The PDK used here is ASAP7 with modified .lib files: the timing, capacitance and power values were changed, while the .lef, .gds and wire RC files are unchanged. All results below are for the modified .lib, and differ from what the original PDK gives.

`config.mk`:
```
export PLATFORM = asap7
export DESIGN_NAME = qpsk_demod_flat
export DESIGN_NICKNAME = d
export VERILOG_FILES = /design/src/rtl/qpsk_demod_if.sv /design/src/rtl/qpsk_demod.sv /design/src/flat_wrapper.sv
export SDC_FILE = /design/constraint.sdc
export NUM_CORES = 1
export LEC_CHECK = 0
export BUFFER_PORTS_ARGS = -buffer_cell BUFx2_ASAP7_75t_R
export CAP_MARGIN = 20
export CORE_UTILIZATION = 40
export CORNER = TC
export DETAILED_ROUTE_END_ITERATION = 10
export SETUP_SLACK_MARGIN = 10.0
export SYNTH_ARGS = -nofsm -noshare
export SYNTH_HDL_FRONTEND = slang
export SYNTH_SLANG_ARGS = --single-unit
export TC_NLDM_LIB_FILES = /design/modified/asap7sc7p5t_AO_RVT_TT_nldm_211120.lib /design/modified/asap7sc7p5t_INVBUF_RVT_TT_nldm_220122.lib /design/modified/asap7sc7p5t_OA_RVT_TT_nldm_211120.lib /design/modified/asap7sc7p5t_SIMPLE_RVT_TT_nldm_211120.lib /design/modified/asap7sc7p5t_SEQ_RVT_TT_nldm_220123.lib
```
`constraint.sdc`:
```
# times in ps, capacitances in fF
create_clock -name clk -period 710 [get_ports clk]
set_input_delay 35.5 -clock clk [delete_from_list [all_inputs] [get_ports clk]]
set_output_delay 35.5 -clock clk [all_outputs]
set_load 2 [all_outputs]
```
`src/rtl/qpsk_demod_if.sv`:
```
// Sample-in / decision-out bus of the QPSK hard-decision demodulator.
// QPSK_DEMOD_STATS_EN adds the symbol and sync-slip counter outputs.
interface qpsk_demod_if #(
    parameter int unsigned DATA_W = 12
);
    logic signed [DATA_W-1:0] i_I;
    logic signed [DATA_W-1:0] i_Q;
    logic                     i_sync;
    logic                     i_valid;
    logic                     o_ready;
    logic                     o_I;
    logic                     o_Q;
    logic                     o_valid;
    logic                     i_ready;
`ifdef QPSK_DEMOD_STATS_EN
    logic [15:0]              o_sym_cnt;
    logic [15:0]              o_sync_slip;

    modport slave (
        input  i_I, i_Q, i_sync, i_valid, i_ready,
        output o_ready, o_I, o_Q, o_valid, o_sym_cnt, o_sync_slip
    );
    modport master (
        output i_I, i_Q, i_sync, i_valid, i_ready,
        input  o_ready, o_I, o_Q, o_valid, o_sym_cnt, o_sync_slip
    );
`else
    modport slave (
        input  i_I, i_Q, i_sync, i_valid, i_ready,
        output o_ready, o_I, o_Q, o_valid
    );
    modport master (
        output i_I, i_Q, i_sync, i_valid, i_ready,
        input  o_ready, o_I, o_Q, o_valid
    );
`endif
endinterface

```
`src/rtl/qpsk_demod.sv`:
```
// Integrate-and-dump QPSK hard-decision demodulator: SPS samples per symbol, sign slicer.
// Optional QPSK_DEMOD_STATS_EN: delivered-symbol counter and sync-slip counter.
module qpsk_demod #(
    parameter int unsigned DATA_W = 12,
    parameter int unsigned SPS    = 4
) (
    input  logic         clk,
    input  logic         rst_n,
    qpsk_demod_if.slave  bus
);
    localparam int unsigned ACC_W = DATA_W + $clog2(SPS) + 1;
    localparam int unsigned EXT_W = ACC_W - DATA_W;
    localparam int unsigned CNT_W = (SPS > 1) ? $clog2(SPS) : 1;

    logic [CNT_W-1:0]        cnt_q, cnt_d;
    logic signed [ACC_W-1:0] acc_i_q, acc_i_d;
    logic signed [ACC_W-1:0] acc_q_q, acc_q_d;
    logic                    o_i_q, o_i_d;
    logic                    o_q_q, o_q_d;
    logic                    o_valid_q, o_valid_d;

    logic                    ready_c;
    logic                    accept_c;
    logic                    out_xfer_c;
    logic                    last_c;
    logic signed [ACC_W-1:0] sum_i_c;
    logic signed [ACC_W-1:0] sum_q_c;

    assign ready_c    = !o_valid_q || bus.i_ready;
    assign accept_c   = bus.i_valid && ready_c;
    assign out_xfer_c = o_valid_q && bus.i_ready;

    // A sync sample restarts the symbol, so it only closes one when a symbol is a single sample.
    assign last_c = (SPS == 1) || (!bus.i_sync && (cnt_q == CNT_W'(SPS - 1)));

    assign sum_i_c = (bus.i_sync ? ACC_W'(0) : acc_i_q) + {{EXT_W{bus.i_I[DATA_W-1]}}, bus.i_I};
    assign sum_q_c = (bus.i_sync ? ACC_W'(0) : acc_q_q) + {{EXT_W{bus.i_Q[DATA_W-1]}}, bus.i_Q};

    always_comb begin
        cnt_d     = cnt_q;
        acc_i_d   = acc_i_q;
        acc_q_d   = acc_q_q;
        o_i_d     = o_i_q;
        o_q_d     = o_q_q;
        o_valid_d = o_valid_q;

        if (out_xfer_c) begin
            o_valid_d = 1'b0;
        end

        if (accept_c) begin
            if (last_c) begin
                // Positive sum slices to 1; zero and negative slice to 0.
                o_i_d     = !sum_i_c[ACC_W-1] && (sum_i_c != ACC_W'(0));
                o_q_d     = !sum_q_c[ACC_W-1] && (sum_q_c != ACC_W'(0));
                o_valid_d = 1'b1;
                acc_i_d   = ACC_W'(0);
                acc_q_d   = ACC_W'(0);
                cnt_d     = CNT_W'(0);
            end else begin
                acc_i_d   = sum_i_c;
                acc_q_d   = sum_q_c;
                cnt_d     = bus.i_sync ? CNT_W'(1) : CNT_W'(cnt_q + CNT_W'(1));
            end
        end
    end

    always_ff @(posedge clk or negedge rst_n) begin
        if (!rst_n) begin
            cnt_q     <= CNT_W'(0);
            acc_i_q   <= ACC_W'(0);
            acc_q_q   <= ACC_W'(0);
            o_i_q     <= 1'b0;
            o_q_q     <= 1'b0;
            o_valid_q <= 1'b0;
        end else begin
            cnt_q     <= cnt_d;
            acc_i_q   <= acc_i_d;
            acc_q_q   <= acc_q_d;
            o_i_q     <= o_i_d;
            o_q_q     <= o_q_d;
            o_valid_q <= o_valid_d;
        end
    end

    assign bus.o_ready = ready_c;
    assign bus.o_I     = o_i_q;
    assign bus.o_Q     = o_q_q;
    assign bus.o_valid = o_valid_q;

`ifdef QPSK_DEMOD_STATS_EN
    logic [15:0] sym_cnt_q, sym_cnt_d;
    logic [15:0] sync_slip_q, sync_slip_d;

    // Symbol count wraps; slip count saturates.
    always_comb begin
        sym_cnt_d   = sym_cnt_q;
        sync_slip_d = sync_slip_q;
        if (out_xfer_c) begin
            sym_cnt_d = 16'(sym_cnt_q + 16'd1);
        end
        if (accept_c && bus.i_sync && (cnt_q != CNT_W'(0)) && (sync_slip_q != 16'hFFFF)) begin
            sync_slip_d = 16'(sync_slip_q + 16'd1);
        end
    end

    always_ff @(posedge clk or negedge rst_n) begin
        if (!rst_n) begin
            sym_cnt_q   <= 16'd0;
            sync_slip_q <= 16'd0;
        end else begin
            sym_cnt_q   <= sym_cnt_d;
            sync_slip_q <= sync_slip_d;
        end
    end

    assign bus.o_sym_cnt   = sym_cnt_q;
    assign bus.o_sync_slip = sync_slip_q;
`endif
endmodule

```
`src/flat_wrapper.sv`:
```
// flat-port wrapper written by rule: the top's interface ports become plain ports
module qpsk_demod_flat 
#(
    parameter int unsigned DATA_W = 12,
    parameter int unsigned SPS    = 4
)
  (clk, rst_n, bus_i_I, bus_i_Q, bus_i_sync, bus_i_valid, bus_i_ready, bus_o_ready, bus_o_I, bus_o_Q, bus_o_valid);
  qpsk_demod_if #(.DATA_W(DATA_W)) bus_i ();
  input  logic clk;
  input  logic rst_n;
  input wire logic [$bits(bus_i.i_I)-1:0] bus_i_I;
  input wire logic [$bits(bus_i.i_Q)-1:0] bus_i_Q;
  input wire logic [$bits(bus_i.i_sync)-1:0] bus_i_sync;
  input wire logic [$bits(bus_i.i_valid)-1:0] bus_i_valid;
  input wire logic [$bits(bus_i.i_ready)-1:0] bus_i_ready;
  output wire logic [$bits(bus_i.o_ready)-1:0] bus_o_ready;
  output wire logic [$bits(bus_i.o_I)-1:0] bus_o_I;
  output wire logic [$bits(bus_i.o_Q)-1:0] bus_o_Q;
  output wire logic [$bits(bus_i.o_valid)-1:0] bus_o_valid;
  assign bus_i.i_I = bus_i_I;
  assign bus_i.i_Q = bus_i_Q;
  assign bus_i.i_sync = bus_i_sync;
  assign bus_i.i_valid = bus_i_valid;
  assign bus_i.i_ready = bus_i_ready;
  assign bus_o_ready = bus_i.o_ready;
  assign bus_o_I = bus_i.o_I;
  assign bus_o_Q = bus_i.o_Q;
  assign bus_o_valid = bus_i.o_valid;
  qpsk_demod #(.DATA_W(DATA_W), .SPS(SPS)) u_core (.clk(clk), .rst_n(rst_n), .bus(bus_i));
endmodule
```
`asap7_excerpts/config.mk`:
```
# Excerpt of asap7/config.mk
# The design's config.mk overrides what is set with ?=.
export DONT_USE_CELLS          = *x1p*_ASAP7* *xp*_ASAP7*
export DONT_USE_CELLS          += SDF* ICG*
export IO_PLACER_H             ?= M4
export IO_PLACER_V             ?= M5
export MIN_ROUTING_LAYER       ?= M2
export MIN_CLK_ROUTING_LAYER   ?= M4
export MAX_ROUTING_LAYER       ?= M7
```
`asap7_excerpts/tech.lef`:
```
# Excerpt of asap7/lef/asap7_tech_1x_201209.lef
LAYER M1
  TYPE ROUTING ;
  DIRECTION VERTICAL ;
  PITCH 0.036 ;
  WIDTH 0.018 ;
END M1
LAYER M2
  TYPE ROUTING ;
  DIRECTION HORIZONTAL ;
  WIDTH 0.018 ;
  PITCH 0.045 0.036 ;
END M2
LAYER M3
  TYPE ROUTING ;
  DIRECTION VERTICAL ;
  PITCH 0.036 ;
  WIDTH 0.018 ;
END M3
LAYER M4
  TYPE ROUTING ;
  DIRECTION HORIZONTAL ;
  PITCH 0.048 ;
  WIDTH 0.024 ;
END M4
LAYER M5
  TYPE ROUTING ;
  DIRECTION VERTICAL ;
  PITCH 0.048 ;
  WIDTH 0.024 ;
END M5
LAYER M6
  TYPE ROUTING ;
  DIRECTION HORIZONTAL ;
  PITCH 0.064 ;
  WIDTH 0.032 ;
END M6
LAYER M7
  TYPE ROUTING ;
  DIRECTION VERTICAL ;
  PITCH 0.064 ;
  WIDTH 0.032 ;
  TYPE ROUTING ;
  DIRECTION VERTICAL ;
END M7
# Excerpt of asap7/lef/asap7sc7p5t_28_R_1x_220121a.lef
SITE asap7sc7p5t
  CLASS CORE ;
  SIZE 0.054 BY 0.270 ;
END asap7sc7p5t
```
`asap7_excerpts/setRC.tcl`:
```
# Excerpt of asap7/setRC.tcl
# Resistance in kohm and capacitance in fF, per um of wire. Final timing uses extracted values instead.
set_layer_rc -layer M2 -resistance 4.62311E-02 -capacitance 1.84542E-01
set_layer_rc -layer M3 -resistance 3.63251E-02 -capacitance 1.53955E-01
set_layer_rc -layer M4 -resistance 2.03083E-02 -capacitance 1.89434E-01
set_layer_rc -layer M5 -resistance 1.93005E-02 -capacitance 1.71593E-01
set_layer_rc -layer M6 -resistance 1.18619E-02 -capacitance 1.76146E-01
set_layer_rc -layer M7 -resistance 1.25311E-02 -capacitance 1.47030E-01
set_wire_rc -signal -resistance 3.23151E-02 -capacitance 1.73323E-01
set_wire_rc -clock -resistance 5.13971E-02 -capacitance 1.44549E-01
```
`asap7_excerpts/modified/cells.lib`:
```
/* modified .lib (not the original values) */
/* An excerpt, not the whole library; the values are the modified ones that the flow read. It holds,
   for a selection of cell families, the type with the most total area after synthesis. Some cells
   of the worst setup path after synthesis are included. Some of that path's arcs have their delay
   table, with only the index points near the path's slews and loads. Where several tables fit an
   arc's edges, the slowest sets its delay; tables that set no delay on this path are left out. The
   other tables are samples, cut to their first index points. All files have the units and
   conditions of the first. Other cells, attributes and tables are omitted. */
/* /design/modified/asap7sc7p5t_AO_RVT_TT_nldm_211120.lib (modified) */
library (asap7sc7p5t_AO_RVT_TT_nldm_211120) {
  delay_model : table_lookup;
  capacitive_load_unit (1,ff);
  leakage_power_unit : "1pW";
  time_unit : "1ps";
  voltage_unit : "1V";
  nom_voltage : 0.7;
  lu_table_template (delay_template_7x7_x1) {
    variable_1 : input_net_transition;
    variable_2 : total_output_net_capacitance;
  }
  power_lut_template (power_template_7x7_x1) {
    variable_1 : input_transition_time;
    variable_2 : total_output_net_capacitance;
  }
  cell (AO22x1_ASAP7_75t_R) {
    area : 0.13122;
    leakage_power () {
      value : 71.2888;
    }
    pin (Y) {
      direction : output;
      function : "(A1 * A2) + (B1 * B2)";
      timing () {
        related_pin : "A2";
        timing_sense : positive_unate;
        timing_type : combinational;
        when : "(A1 * !B1 * B2)";
        cell_fall (delay_template_7x7_x1) {
          index_1 ("10, 20");
          index_2 ("0.72, 1.44, 2.88");
          values ( \
            "28.5272, 32.1533, 38.2717", \
            "31.3062, 34.9265, 41.0348" \
          );
        }
      }
      internal_power () {
        related_pin : "B2";
        when : "(!A1 * !A2 * B1)";
        rise_power (power_template_7x7_x1) {
          index_1 ("5, 10, 20");
          index_2 ("0.72, 1.44");
          values ( \
            "0.0705493, 0.0734407", \
            "0.0686256, 0.0712218", \
            "0.0653743, 0.0670832" \
          );
        }
      }
    }
    pin (A1) {
      direction : input;
      capacitance : 0.414347;
    }
    pin (A2) {
      direction : input;
      capacitance : 0.453519;
    }
    pin (B1) {
      direction : input;
      capacitance : 0.440595;
    }
    pin (B2) {
      direction : input;
      capacitance : 0.470021;
    }
  }
}
/* /design/modified/asap7sc7p5t_INVBUF_RVT_TT_nldm_220122.lib (modified) */
library (asap7sc7p5t_INVBUF_RVT_TT_nldm_211120) {
  lu_table_template (delay_template_7x7_x1) {
    variable_1 : input_net_transition;
    variable_2 : total_output_net_capacitance;
  }
  cell (BUFx2_ASAP7_75t_R) {
    area : 0.0729;
    leakage_power () {
      value : 91.4054;
    }
    pin (Y) {
      direction : output;
      function : "A";
    }
    pin (A) {
      direction : input;
      capacitance : 0.523593;
    }
  }
  cell (BUFx3_ASAP7_75t_R) {
    area : 0.08748;
    pin (Y) {
      direction : output;
      function : "A";
      timing () {
        related_pin : "A";
        timing_sense : positive_unate;
        timing_type : combinational;
        cell_rise (delay_template_7x7_x1) {
          index_1 ("5, 10, 20");
          index_2 ("2.88, 5.76, 11.52");
          values ( \
            "22.3562, 27.675, 37.5987", \
            "24.5739, 29.8895, 39.8243", \
            "28.691, 33.9709, 43.7991" \
          );
        }
      }
    }
    pin (A) {
      direction : input;
      capacitance : 0.616998;
    }
  }
  cell (INVx1_ASAP7_75t_R) {
    area : 0.04374;
    leakage_power () {
      value : 34.2764;
    }
    pin (Y) {
      direction : output;
      function : "!A";
      timing () {
        related_pin : "A";
        timing_sense : negative_unate;
        timing_type : combinational;
        cell_fall (delay_template_7x7_x1) {
          index_1 ("40, 80");
          index_2 ("0.72, 1.44, 2.88");
          values ( \
            "16.7189, 22.4565, 30.9748", \
            "21.8705, 29.8846, 41.8277" \
          );
        }
      }
    }
    pin (A) {
      direction : input;
      capacitance : 0.657124;
    }
  }
}
/* /design/modified/asap7sc7p5t_OA_RVT_TT_nldm_211120.lib (modified) */
library (asap7sc7p5t_OA_RVT_TT_nldm_211120) {
  lu_table_template (delay_template_7x7_x1) {
    variable_1 : input_net_transition;
    variable_2 : total_output_net_capacitance;
  }
  cell (OA21x2_ASAP7_75t_R) {
    area : 0.10206;
    leakage_power () {
      value : 224.056;
    }
    pin (Y) {
      direction : output;
      function : "(A1 * B) + (A2 * B)";
    }
    pin (A1) {
      direction : input;
      capacitance : 0.565778;
    }
    pin (A2) {
      direction : input;
      capacitance : 0.596589;
    }
    pin (B) {
      direction : input;
      capacitance : 0.584107;
    }
  }
  cell (OA22x2_ASAP7_75t_R) {
    area : 0.1458;
    pin (Y) {
      direction : output;
      function : "(A1 * B1) + (A1 * B2) + (A2 * B1) + (A2 * B2)";
      timing () {
        related_pin : "B2";
        timing_sense : positive_unate;
        timing_type : combinational;
        when : "(A1 * !A2 * !B1)";
        cell_fall (delay_template_7x7_x1) {
          index_1 ("20, 40");
          index_2 ("1.44, 2.88");
          values ( \
            "41.7585, 46.7567", \
            "50.4359, 55.436" \
          );
        }
      }
    }
    pin (A1) {
      direction : input;
      capacitance : 0.55818;
    }
    pin (A2) {
      direction : input;
      capacitance : 0.59758;
    }
    pin (B1) {
      direction : input;
      capacitance : 0.510155;
    }
    pin (B2) {
      direction : input;
      capacitance : 0.565752;
    }
  }
}
/* /design/modified/asap7sc7p5t_SIMPLE_RVT_TT_nldm_211120.lib (modified) */
library (asap7sc7p5t_SIMPLE_RVT_TT_nldm_211120) {
  lu_table_template (delay_template_7x7_x1) {
    variable_1 : input_net_transition;
    variable_2 : total_output_net_capacitance;
  }
  power_lut_template (power_template_7x7_x1) {
    variable_1 : input_transition_time;
    variable_2 : total_output_net_capacitance;
  }
  cell (AND2x2_ASAP7_75t_R) {
    area : 0.08748;
    leakage_power () {
      value : 164.765;
    }
    pin (Y) {
      direction : output;
      function : "(A * B)";
      timing () {
        related_pin : "A";
        timing_sense : positive_unate;
        timing_type : combinational;
        cell_rise (delay_template_7x7_x1) {
          index_1 ("5, 10, 20");
          index_2 ("1.44, 2.88, 5.76");
          values ( \
            "18.2481, 21.613, 27.4593", \
            "19.3856, 22.7404, 28.6091", \
            "21.5535, 24.9025, 30.7563" \
          );
        }
      }
    }
    pin (A) {
      direction : input;
      capacitance : 0.352828;
    }
    pin (B) {
      direction : input;
      capacitance : 0.384215;
    }
  }
  cell (FAx1_ASAP7_75t_R) {
    area : 0.20412;
    pin (CON) {
      direction : output;
      function : "(!A * !B) + (!A * !CI) + (!B * !CI)";
      timing () {
        related_pin : "CI";
        timing_sense : negative_unate;
        timing_type : combinational;
        when : "(!A * B)";
        cell_rise (delay_template_7x7_x1) {
          index_1 ("10, 20, 40");
          index_2 ("0.72, 1.44, 2.88");
          values ( \
            "19.2694, 24.8425, 35.8158", \
            "22.1667, 27.8235, 38.7818", \
            "28.3034, 34.1605, 45.124" \
          );
        }
      }
    }
    pin (SN) {
      direction : output;
      function : "(A * B * !CI) + (A * !B * CI) + (!A * B * CI) + (!A * !B * !CI)";
    }
    pin (A) {
      direction : input;
      capacitance : 1.90004;
    }
    pin (B) {
      direction : input;
      capacitance : 2.07658;
    }
    pin (CI) {
      direction : input;
      capacitance : 1.55424;
    }
  }
  cell (MAJx2_ASAP7_75t_R) {
    area : 0.13122;
    leakage_power () {
      value : 271.365;
    }
    pin (Y) {
      direction : output;
      function : "(A * B) + (A * C) + (B * C)";
    }
    pin (A) {
      direction : input;
      capacitance : 0.621523;
    }
    pin (B) {
      direction : input;
      capacitance : 1.17282;
    }
    pin (C) {
      direction : input;
      capacitance : 0.99737;
    }
  }
  cell (NAND2x1_ASAP7_75t_R) {
    area : 0.08748;
    leakage_power () {
      value : 107.658;
    }
    pin (Y) {
      direction : output;
      function : "(!A) + (!B)";
      timing () {
        related_pin : "A";
        timing_sense : negative_unate;
        timing_type : combinational;
        cell_rise (delay_template_7x7_x1) {
          index_1 ("5, 10, 20");
          index_2 ("0.72, 1.44");
          values ( \
            "11.5186, 14.8088", \
            "13.4227, 16.8209", \
            "17.4833, 20.8175" \
          );
        }
      }
    }
    pin (A) {
      direction : input;
      capacitance : 0.960478;
    }
    pin (B) {
      direction : input;
      capacitance : 0.960621;
    }
  }
  cell (NOR2x1_ASAP7_75t_R) {
    area : 0.08748;
    leakage_power () {
      value : 100.937;
    }
    pin (Y) {
      direction : output;
      function : "(!A * !B)";
      timing () {
        related_pin : "B";
        timing_sense : negative_unate;
        timing_type : combinational;
        cell_fall (delay_template_7x7_x1) {
          index_1 ("20, 40, 80, 160");
          index_2 ("0.72, 1.44, 2.88");
          values ( \
            "14.4858, 18.3943, 24.6351", \
            "18.9451, 24.2723, 32.4933", \
            "25.0336, 32.191, 43.5295", \
            "33.4492, 43.2157, 58.6417" \
          );
        }
      }
    }
    pin (A) {
      direction : input;
      capacitance : 0.871183;
    }
    pin (B) {
      direction : input;
      capacitance : 0.884947;
    }
  }
  cell (OR2x2_ASAP7_75t_R) {
    area : 0.08748;
    leakage_power () {
      value : 151.688;
    }
    pin (Y) {
      direction : output;
      function : "(A) + (B)";
    }
    pin (A) {
      direction : input;
      capacitance : 0.516851;
    }
    pin (B) {
      direction : input;
      capacitance : 0.531179;
    }
  }
  cell (OR5x1_ASAP7_75t_R) {
    area : 0.11664;
    pin (Y) {
      direction : output;
      function : "(A) + (B) + (C) + (D) + (E)";
      timing () {
        related_pin : "E";
        timing_sense : positive_unate;
        timing_type : combinational;
        cell_fall (delay_template_7x7_x1) {
          index_1 ("20, 40, 80");
          index_2 ("0.72, 1.44, 2.88");
          values ( \
            "64.8758, 70.9408, 80.6959", \
            "69.2048, 75.2882, 85.0294", \
            "75.7001, 81.896, 91.7733" \
          );
        }
      }
    }
    pin (A) {
      direction : input;
      capacitance : 0.526994;
    }
    pin (B) {
      direction : input;
      capacitance : 0.47906;
    }
    pin (C) {
      direction : input;
      capacitance : 0.477366;
    }
    pin (D) {
      direction : input;
      capacitance : 0.478009;
    }
    pin (E) {
      direction : input;
      capacitance : 0.516063;
    }
  }
  cell (TIEHIx1_ASAP7_75t_R) {
    area : 0.04374;
    leakage_power () {
      value : 0.876833;
    }
    pin (H) {
      direction : output;
      function : "1";
    }
  }
  cell (XNOR2x1_ASAP7_75t_R) {
    area : 0.17496;
    pin (Y) {
      direction : output;
      function : "(A * B) + (!A * !B)";
      timing () {
        related_pin : "A";
        timing_sense : positive_unate;
        timing_type : combinational;
        when : "B";
        cell_fall (delay_template_7x7_x1) {
          index_1 ("20, 40, 80");
          index_2 ("0.72, 1.44");
          values ( \
            "37.6221, 41.4143", \
            "46.4495, 50.2273", \
            "58.6179, 62.7581" \
          );
        }
      }
    }
    pin (A) {
      direction : input;
      capacitance : 1.51956;
    }
    pin (B) {
      direction : input;
      capacitance : 1.51635;
    }
  }
  cell (XNOR2x2_ASAP7_75t_R) {
    area : 0.16038;
    leakage_power () {
      value : 293.306;
    }
    pin (Y) {
      direction : output;
      function : "(A * B) + (!A * !B)";
      internal_power () {
        related_pin : "B";
        when : "!A";
        rise_power (power_template_7x7_x1) {
          index_1 ("5, 10");
          index_2 ("1.44, 2.88, 5.76");
          values ( \
            "0.293815, 0.298517, 0.303139", \
            "0.291439, 0.295947, 0.300399" \
          );
        }
      }
    }
    pin (A) {
      direction : input;
      capacitance : 0.972655;
    }
    pin (B) {
      direction : input;
      capacitance : 0.940348;
    }
  }
}
/* /design/modified/asap7sc7p5t_SEQ_RVT_TT_nldm_220123.lib (modified) */
library (asap7sc7p5t_SEQ_RVT_TT_nldm_220123) {
  lu_table_template (delay_template_7x7) {
    variable_1 : input_net_transition;
    variable_2 : total_output_net_capacitance;
  }
  power_lut_template (passive_power_template_7x1) {
    variable_1 : input_transition_time;
  }
  cell (DFFASRHQNx1_ASAP7_75t_R) {
    area : 0.37908;
    leakage_power () {
      value : 349.152;
    }
    pin (QN) {
      direction : output;
      function : "IQN";
      timing () {
        related_pin : "CLK";
        timing_sense : non_unate;
        timing_type : rising_edge;
        cell_rise (delay_template_7x7) {
          index_1 ("5, 10, 20");
          index_2 ("0.72, 1.44, 2.88");
          values ( \
            "51.286, 56.4726, 65.0016", \
            "53.0107, 58.1956, 66.7304", \
            "56.3661, 61.5683, 70.0939" \
          );
        }
      }
    }
    pin (CLK) {
      direction : input;
      capacitance : 0.361061;
      internal_power () {
        when : "(!D * !RESETN * !SETN * !QN)";
        rise_power (passive_power_template_7x1) {
          index_1 ("5, 10, 20");
          values ( \
            "0.20026, 0.198081, 0.194421" \
          );
        }
      }
    }
    pin (D) {
      direction : input;
      capacitance : 0.43811;
    }
    pin (RESETN) {
      direction : input;
      capacitance : 0.577036;
    }
    pin (SETN) {
      direction : input;
      capacitance : 0.841971;
    }
    ff (IQN,IQNN) {
      clear : "!SETN";
      clocked_on : "CLK";
      next_state : "!D";
      preset : "!RESETN";
    }
  }
}
```
The following results are with the modified .lib, not the original.
; Word-level counts from Yosys, hierarchy flattened
; Index checks and enable logic that the tools add are counted.
[totals]
regBits = 35
latch_bits = 0
ram_bits = 0
rom_bits = 0
in_bits = 29
out_inout_bits = 4
word_cells = 32
mem_count = 0
[op_classes]
add_sub_neg = 3
multipliers = 0
n_div = 0
order_cmp = 0
n_eq_ne = 1
shifts = 0
n_mux = 9
bitwise = 0
reduce_logical = 13
[op_table]
columns = op, n
row1 = 15-bit two-way mux, 4
row2 = 15-bit adder, 2
row3 = 15-bit nonzero test, 2
row4 = 1-bit logical AND, 5
row5 = 1-bit logical NOT, 4
row6 = 2-bit two-way mux, 2
row7 = 1-bit two-way mux, 3
row8 = "2-bit by 1-bit adder with 2-bit output, second input constant", 1
row9 = "2-bit == test, second input constant", 1
row10 = 2-bit AND reduction, 1
row11 = 1-bit logical OR, 1

; Logic depth before layout (Yosys ltp)
[depth]
ltp_word = 4
mapped_depth = 17
ltp_nobuf = 13

; Worst setup path before layout
; Ideal clock, no wire load.
[synth_path]
path_type = input to register
startpoint = input bus_i_sync
endpoint = register u_core.o_q_q (netlist: u_core.bus.o_Q)
setup_time_ps = 8.1
arrival_ps = 697.7
t_required_ps = 701.9
path_slack_ps = 4.3
stages = 17
n_path_buf = 5
path_cell_list = BUFx12f -> BUFx12f -> BUFx3 -> BUFx2 -> BUFx2 -> NOR2x1 -> FAx1 -> INVx1 -> OA22x2 -> AO22x1 -> AO32x1 -> AO21x1 -> XNOR2x1 -> OR5x1 -> OR4x1 -> OR4x1 -> OA211x2
[synth_via]
elab_chain_len = 4
elab_cells_between_ends = 8
classes_between = add/sub: 1 / mux: 1 / reduce/logical: 6
[synth_rtl]
columns = item, line
row1 = "start, declared", flat_wrapper.sv:13  ; input wire logic [$bits(bus_i.i_sync)-1:0] bus_i_sync;
row2 = 15-bit two-way mux, qpsk_demod.sv:37  ; assign sum_q_c = (bus.i_sync ? ACC_W'(0) : acc_q_q) + {{EXT_W{bus.i_Q[DATA_W-1]}}, bus.i_Q};
row3 = 15-bit adder, qpsk_demod.sv:37
row4 = 15-bit nonzero test / 1-bit logical NOT (equally long branches), qpsk_demod.sv:55  ; o_q_d = !sum_q_c[ACC_W-1] && (sum_q_c != ACC_W'(0));
row5 = 1-bit logical AND, qpsk_demod.sv:55
row6 = "end signal, assigned", qpsk_demod.sv:81  ; o_q_q <= o_q_d;
row7 = "end, declared", qpsk_demod.sv:19  ; logic o_q_q, o_q_d;
; Several ways; a longest one is shown, not always the timed one.
; A chain may end at the register's enable or synchronous reset.

; Worst setup path in the final report
[layout_path]
startpoint = register u_core.acc_q_q[0]
endpoint = register u_core.o_q_q (netlist: u_core.bus.o_Q)
[layout_via]
elab_chain_len = 4
elab_cells_between_ends = 5
classes_between = add/sub: 1 / mux: 1 / reduce/logical: 3
[layout_rtl]
columns = item, line
row1 = "start, declared", qpsk_demod.sv:17  ; logic signed [ACC_W-1:0] acc_q_q, acc_q_d;
row2 = "start signal, assigned", qpsk_demod.sv:79  ; acc_q_q <= acc_q_d;
row3 = 15-bit two-way mux *, qpsk_demod.sv:37
row4 = 15-bit adder *, qpsk_demod.sv:37
row5 = 15-bit nonzero test / 1-bit logical NOT (equally long branches), qpsk_demod.sv:55
row6 = 1-bit logical AND *, qpsk_demod.sv:55
; Mark *: on every way between the ends. The rest lies on a longest branch, timed or not.

; Cells and area after synthesis, for the excerpt's cell types
[synth_cell_usage]
columns = lib_cell, n, area_um2
row1 = DFFASRHQNx1, 35, 13.268
row2 = XNOR2x2, 38, 6.094
row3 = AO22x1, 25, 3.280
row4 = NOR2x1, 34, 2.974
row5 = OA21x2, 25, 2.552
row6 = AND2x2, 28, 2.449
row7 = INVx1, 42, 1.837
row8 = NAND2x1, 16, 1.400
row9 = BUFx2, 18, 1.312
row10 = OR2x2, 13, 1.137
row11 = XNOR2x1, 4, 0.700
row12 = MAJx2, 5, 0.656
row13 = FAx1, 2, 0.408
row14 = OR5x1, 3, 0.350
row15 = OA22x2, 1, 0.146
row16 = BUFx3, 1, 0.087
row17 = TIEHIx1, 1, 0.044
row18 = other types (25), 148, 18.371
row19 = all cells, 439, 57.066

; Worst setup path after synthesis, arc by arc
; Ideal clock, no wire load.
[synth_path_start]
path_type = input to register
port_arrival_ps = 35.5
[synth_path_arcs]
columns = lib_cell, arc, edges, in_slew_ps, fanout, load_cap_fF, arc_delay_ps, out_arrival_ps
row1 = BUFx12f, A->Y, rise->rise, 0.0, 10, 12.32, 20.6, 56.1
row2 = BUFx12f, A->Y, rise->rise, 18.4, 10, 9.60, 27.0, 83.0
row3 = BUFx3, A->Y, rise->rise, 15.8, 10, 7.46, 35.2, 118.2
row4 = BUFx2, A->Y, rise->rise, 32.7, 10, 6.69, 46.6, 164.7
row5 = BUFx2, A->Y, rise->rise, 41.9, 10, 6.65, 49.5, 214.2
row6 = NOR2x1, B->Y, rise->fall, 41.9, 1, 1.55, 25.3, 239.5
row7 = FAx1, CI->CON, fall->rise, 26.2, 2, 1.63, 31.2, 270.7
row8 = INVx1, A->Y, rise->fall, 48.0, 3, 1.70, 25.6, 296.4
row9 = OA22x2, B2->Y, fall->fall, 28.4, 1, 0.45, 42.0, 338.3
row10 = AO22x1, A2->Y, fall->fall, 12.2, 1, 0.49, 28.0, 366.3
row11 = AO32x1, B1->Y, fall->fall, 10.8, 3, 2.19, 39.9, 406.2
row12 = AO21x1, A1->Y, fall->fall, 23.5, 2, 2.15, 34.2, 440.3
row13 = XNOR2x1, A->Y, fall->fall, 21.1, 2, 0.99, 39.5, 479.8
row14 = OR5x1, E->Y, fall->fall, 23.8, 1, 0.58, 64.5, 544.3
row15 = OR4x1, D->Y, fall->fall, 20.2, 1, 0.58, 52.0, 596.3
row16 = OR4x1, D->Y, fall->fall, 17.5, 1, 0.40, 50.0, 646.3
row17 = OA211x2, C->Y, fall->fall, 15.8, 1, 0.44, 51.4, 697.7
[synth_path_end]
arrival_ps = 697.7
t_required_ps = 701.9
path_slack_ps = 4.3

The following results are with the modified .lib, not the original.
==> flow_metrics.env <==
export IMPL_status="complete, no violations"
export IMPL_yosysUniqueCellTypes=42
export IMPL_die_w_um=13.9
export IMPL_antenna_cells=0
export IMPL_die_area_um2=194
export IMPL_finalCritPeriodShare_pct=85.5
export IMPL_clkTransAtPathRegs_ps=24
export IMPL_clk_latency_ps=70
export IMPL_wl_m2_um=467
export IMPL_drv_cap=0
export IMPL_period_needed_ps=607
export IMPL_core_area_um2=138
export IMPL_crit_type="reg2reg"
export IMPL_irDropWorstVdd_mv=1.37
export IMPL_grt_overflow=0
export IMPL_ant_nets=0
export IMPL_grt_use_total_pct=7.20
export IMPL_ios=33
export IMPL_wl_m4_um=79
export IMPL_end_kind="flop"
export IMPL_r2r_cells=13
export IMPL_cts_buffer_depth=2
export IMPL_cts_made_buffers=5
export IMPL_synth_xor_area_share_pct=13.3
export IMPL_whs_path_depth=3
export IMPL_yosys_warnings=1
export IMPL_area_growth_synth_to_final_pct=8.74
export IMPL_critPathLaunchType="flop"
export IMPL_avgSynthCellArea_um2=0.130
export IMPL_rows=43
export IMPL_h_tree_depth=2
export IMPL_hpwl_um=852
export IMPL_fill_cells=762
export IMPL_firstDrtPassIters=3
export IMPL_path_max_fanout=3
export IMPL_total_power_uw=342
export IMPL_required_ps=775
export IMPL_grt_pass1_wl_um=1840
export IMPL_multi_input_area_um2=39.6
export IMPL_vias_per_cell=7.28
export IMPL_nets=523
export IMPL_routed_wl_um=1130
export IMPL_max_clock_freq_ghz=1.65
export IMPL_drc=0
export IMPL_die_h_um=13.9
export IMPL_drtIter0Drc=73
export IMPL_slew_violations=0
export IMPL_synth_seq_cells=35
export IMPL_post_route_util_pct=45.0
export IMPL_synth_area_um2=57.1
export IMPL_grt_max_degree=36
export IMPL_synth_simple_gate_area_share_pct=22.4
export IMPL_mostFrequentLayoutCells="INVx1, XNOR2x2, DFFASRHQNx1, TIEHIx1, NOR2x1"
export IMPL_via_count=4210
export IMPL_tns_ps=0
export IMPL_layout_commonest_cell="INVx1"
export IMPL_routed_wl_m3_um=555
export IMPL_port_buffers=32
export IMPL_cts_sinks=35
export IMPL_grt_pass1_vias=3887
export IMPL_yosysSeqAreaShare_pct=23.2
export IMPL_synthAdderAreaFrac_pct=1.87
export IMPL_ctsRootBufferMaster="BUFx4"
export IMPL_setup_viol=0
export IMPL_relSlewSlack_pct=46.5
export IMPL_cp_arrival_ps=673
export IMPL_hold_slack_ps=8.59
export IMPL_start_util_pct=41.4
export IMPL_synth_comb_area_leader="compound AO/OA/AOI/OAI gates"
export IMPL_synth_compound_area_share_pct=31.7
export IMPL_cts_tree="done"
export IMPL_max_slew_worst_pin_slew_ps=171
export IMPL_p_leak_nw=42.5
export IMPL_seqCellArea_um2=13.3
export IMPL_routedWlPerCell_um=1.96
export IMPL_cts_resized=0
export IMPL_gp_congestion=0.568
export IMPL_hold_viol=0
export IMPL_fin_skew_ps=3.66
export IMPL_hold_path_class="in2reg"
export IMPL_rsz0062_at_grt="false"
export IMPL_drive_above_1_share_pct=37.6
export IMPL_syn_inst=439
export IMPL_power_density_nw_per_um2=5510
-- final cells by class --
class / instances / share of cell area [%]
repair buffers: 35 / 4.16
well taps: 86 / 4.04
clock inverters: 1 / 0.0705
flip-flops and latches: 35 / 21.4
inverters: 43 / 3.05
clock buffers: 6 / 1.06
tie cells: 35 / 2.47
multi-input cells: 337 / 63.8
-- per-layer routing --
metal | GRT usage [%] | share of wire, % | vias to the layer above
M7 | 0 | 0 | -
M6 | 0 | 0 | 0
M5 | 1.73 | 2.6 | 0
M4 | 1.72 | 7.0 | 27
M3 | 14.4 | 49 | 201
M2 | 17.2 | 41 | 2360
M1 | - | - | 1622
-- cells by family (layout without fill, tap and decap cells) --
kind of cell	count (synthesis)	count (layout)
AOI/OAI and AO/OA	150	150
xor gates and xnor gates	47	47
adders and majority gates	7	7
buffers and inverters	66	85
DFF	35	35
other	1	35
and+or+nand+nor	133	133
-- power by group --
part	internal [mW]	switching, mW	total, mW
clock network	0.0126	0.0170	0.0296
registers	0.0705	0.0356	0.106
logic	0.0876	0.119	0.206
-- path summary, 6_finish.rpt --
kind | start | end | slack [ps]
max in group asynchronous | rst_n | u_core.acc_i_q[5] | 657
worst max register to register | u_core.acc_q_q[0] | u_core.bus.o_Q | 103
worst min register to register | u_core.bus.o_I | u_core.bus.o_I | 61
worst min-delay path | bus_i_ready | u_core.bus.o_valid | 9
worst max-delay path | u_core.acc_q_q[0] | u_core.bus.o_Q | 103
min in group asynchronous | rst_n | u_core.acc_q_q[10] | 18
-- cells in the mapped netlist (all sizes together) --
master     instances  area, um2
AO221              6      0.875
OA21              25       2.55
OA211             18       2.10
MAJ                5      0.656
OR4                4      0.408
AND2              28       2.45
NOR3               6       1.22
XNOR2             42       6.79
NOR2              35       3.12
XOR2               5      0.802
AND4               2      0.204
DFFASRHQN         35       13.3
OR5                3      0.350
OA22               1      0.146
OAI22             12       1.75
AO22              27       3.57
AOI21              9       1.05
AO21              28       2.45
FA                 2      0.408
NAND3              2      0.321
OAI21              6      0.700
OR2               13       1.14
BUF               23       2.29
TIEHI              1     0.0437
AO222              1      0.175
NAND2             16       1.40
AOI211             2      0.350
AOI221             2      0.408
AND3              14       1.22
INV               43       1.90
AO31               4      0.933
AO32               9       1.05
OR3                7      0.612
AND5               3      0.350
-- flip-flops by register name, indices dropped and copies added (netlist names) --
name and count:
u_core.bus.o_valid 1, u_core.bus.o_I 1, u_core.acc_i_q 15, u_core.acc_q_q 15
u_core.bus.o_Q 1, u_core.cnt_q 2
-- metrics by stage --
step	std cells	setup WS, ps	instance area (um2)
after floorplan	473	14.6	58.6
after global placement	570	77.0	61.3
after detailed placement	570	64.4	61.3
after CTS	578	103	62.1
after global routing	578	81.8	62.1
final	578	103	62.1
-- critical path: stages, from the launching register on --
cell	delay, ps
DFFASRHQNx1	70
NOR2x2	24
AND2x2	28
FAx1	30
INVx1	28
OA22x2	45
AO22x1	29
AO32x1	43
AO21x1	38
XNOR2x1	42
OR5x1	69
OR4x1	54
OR4x1	50
OA211x2	52
-- what timing repair did --
item,4_1_cts,5_1_grt
setup buffers,0,0
endpoints found under the setup margin,0,0
hold buffers,1,0
hold endpoints to repair,1,0
(Power assumes the default switching activity.)
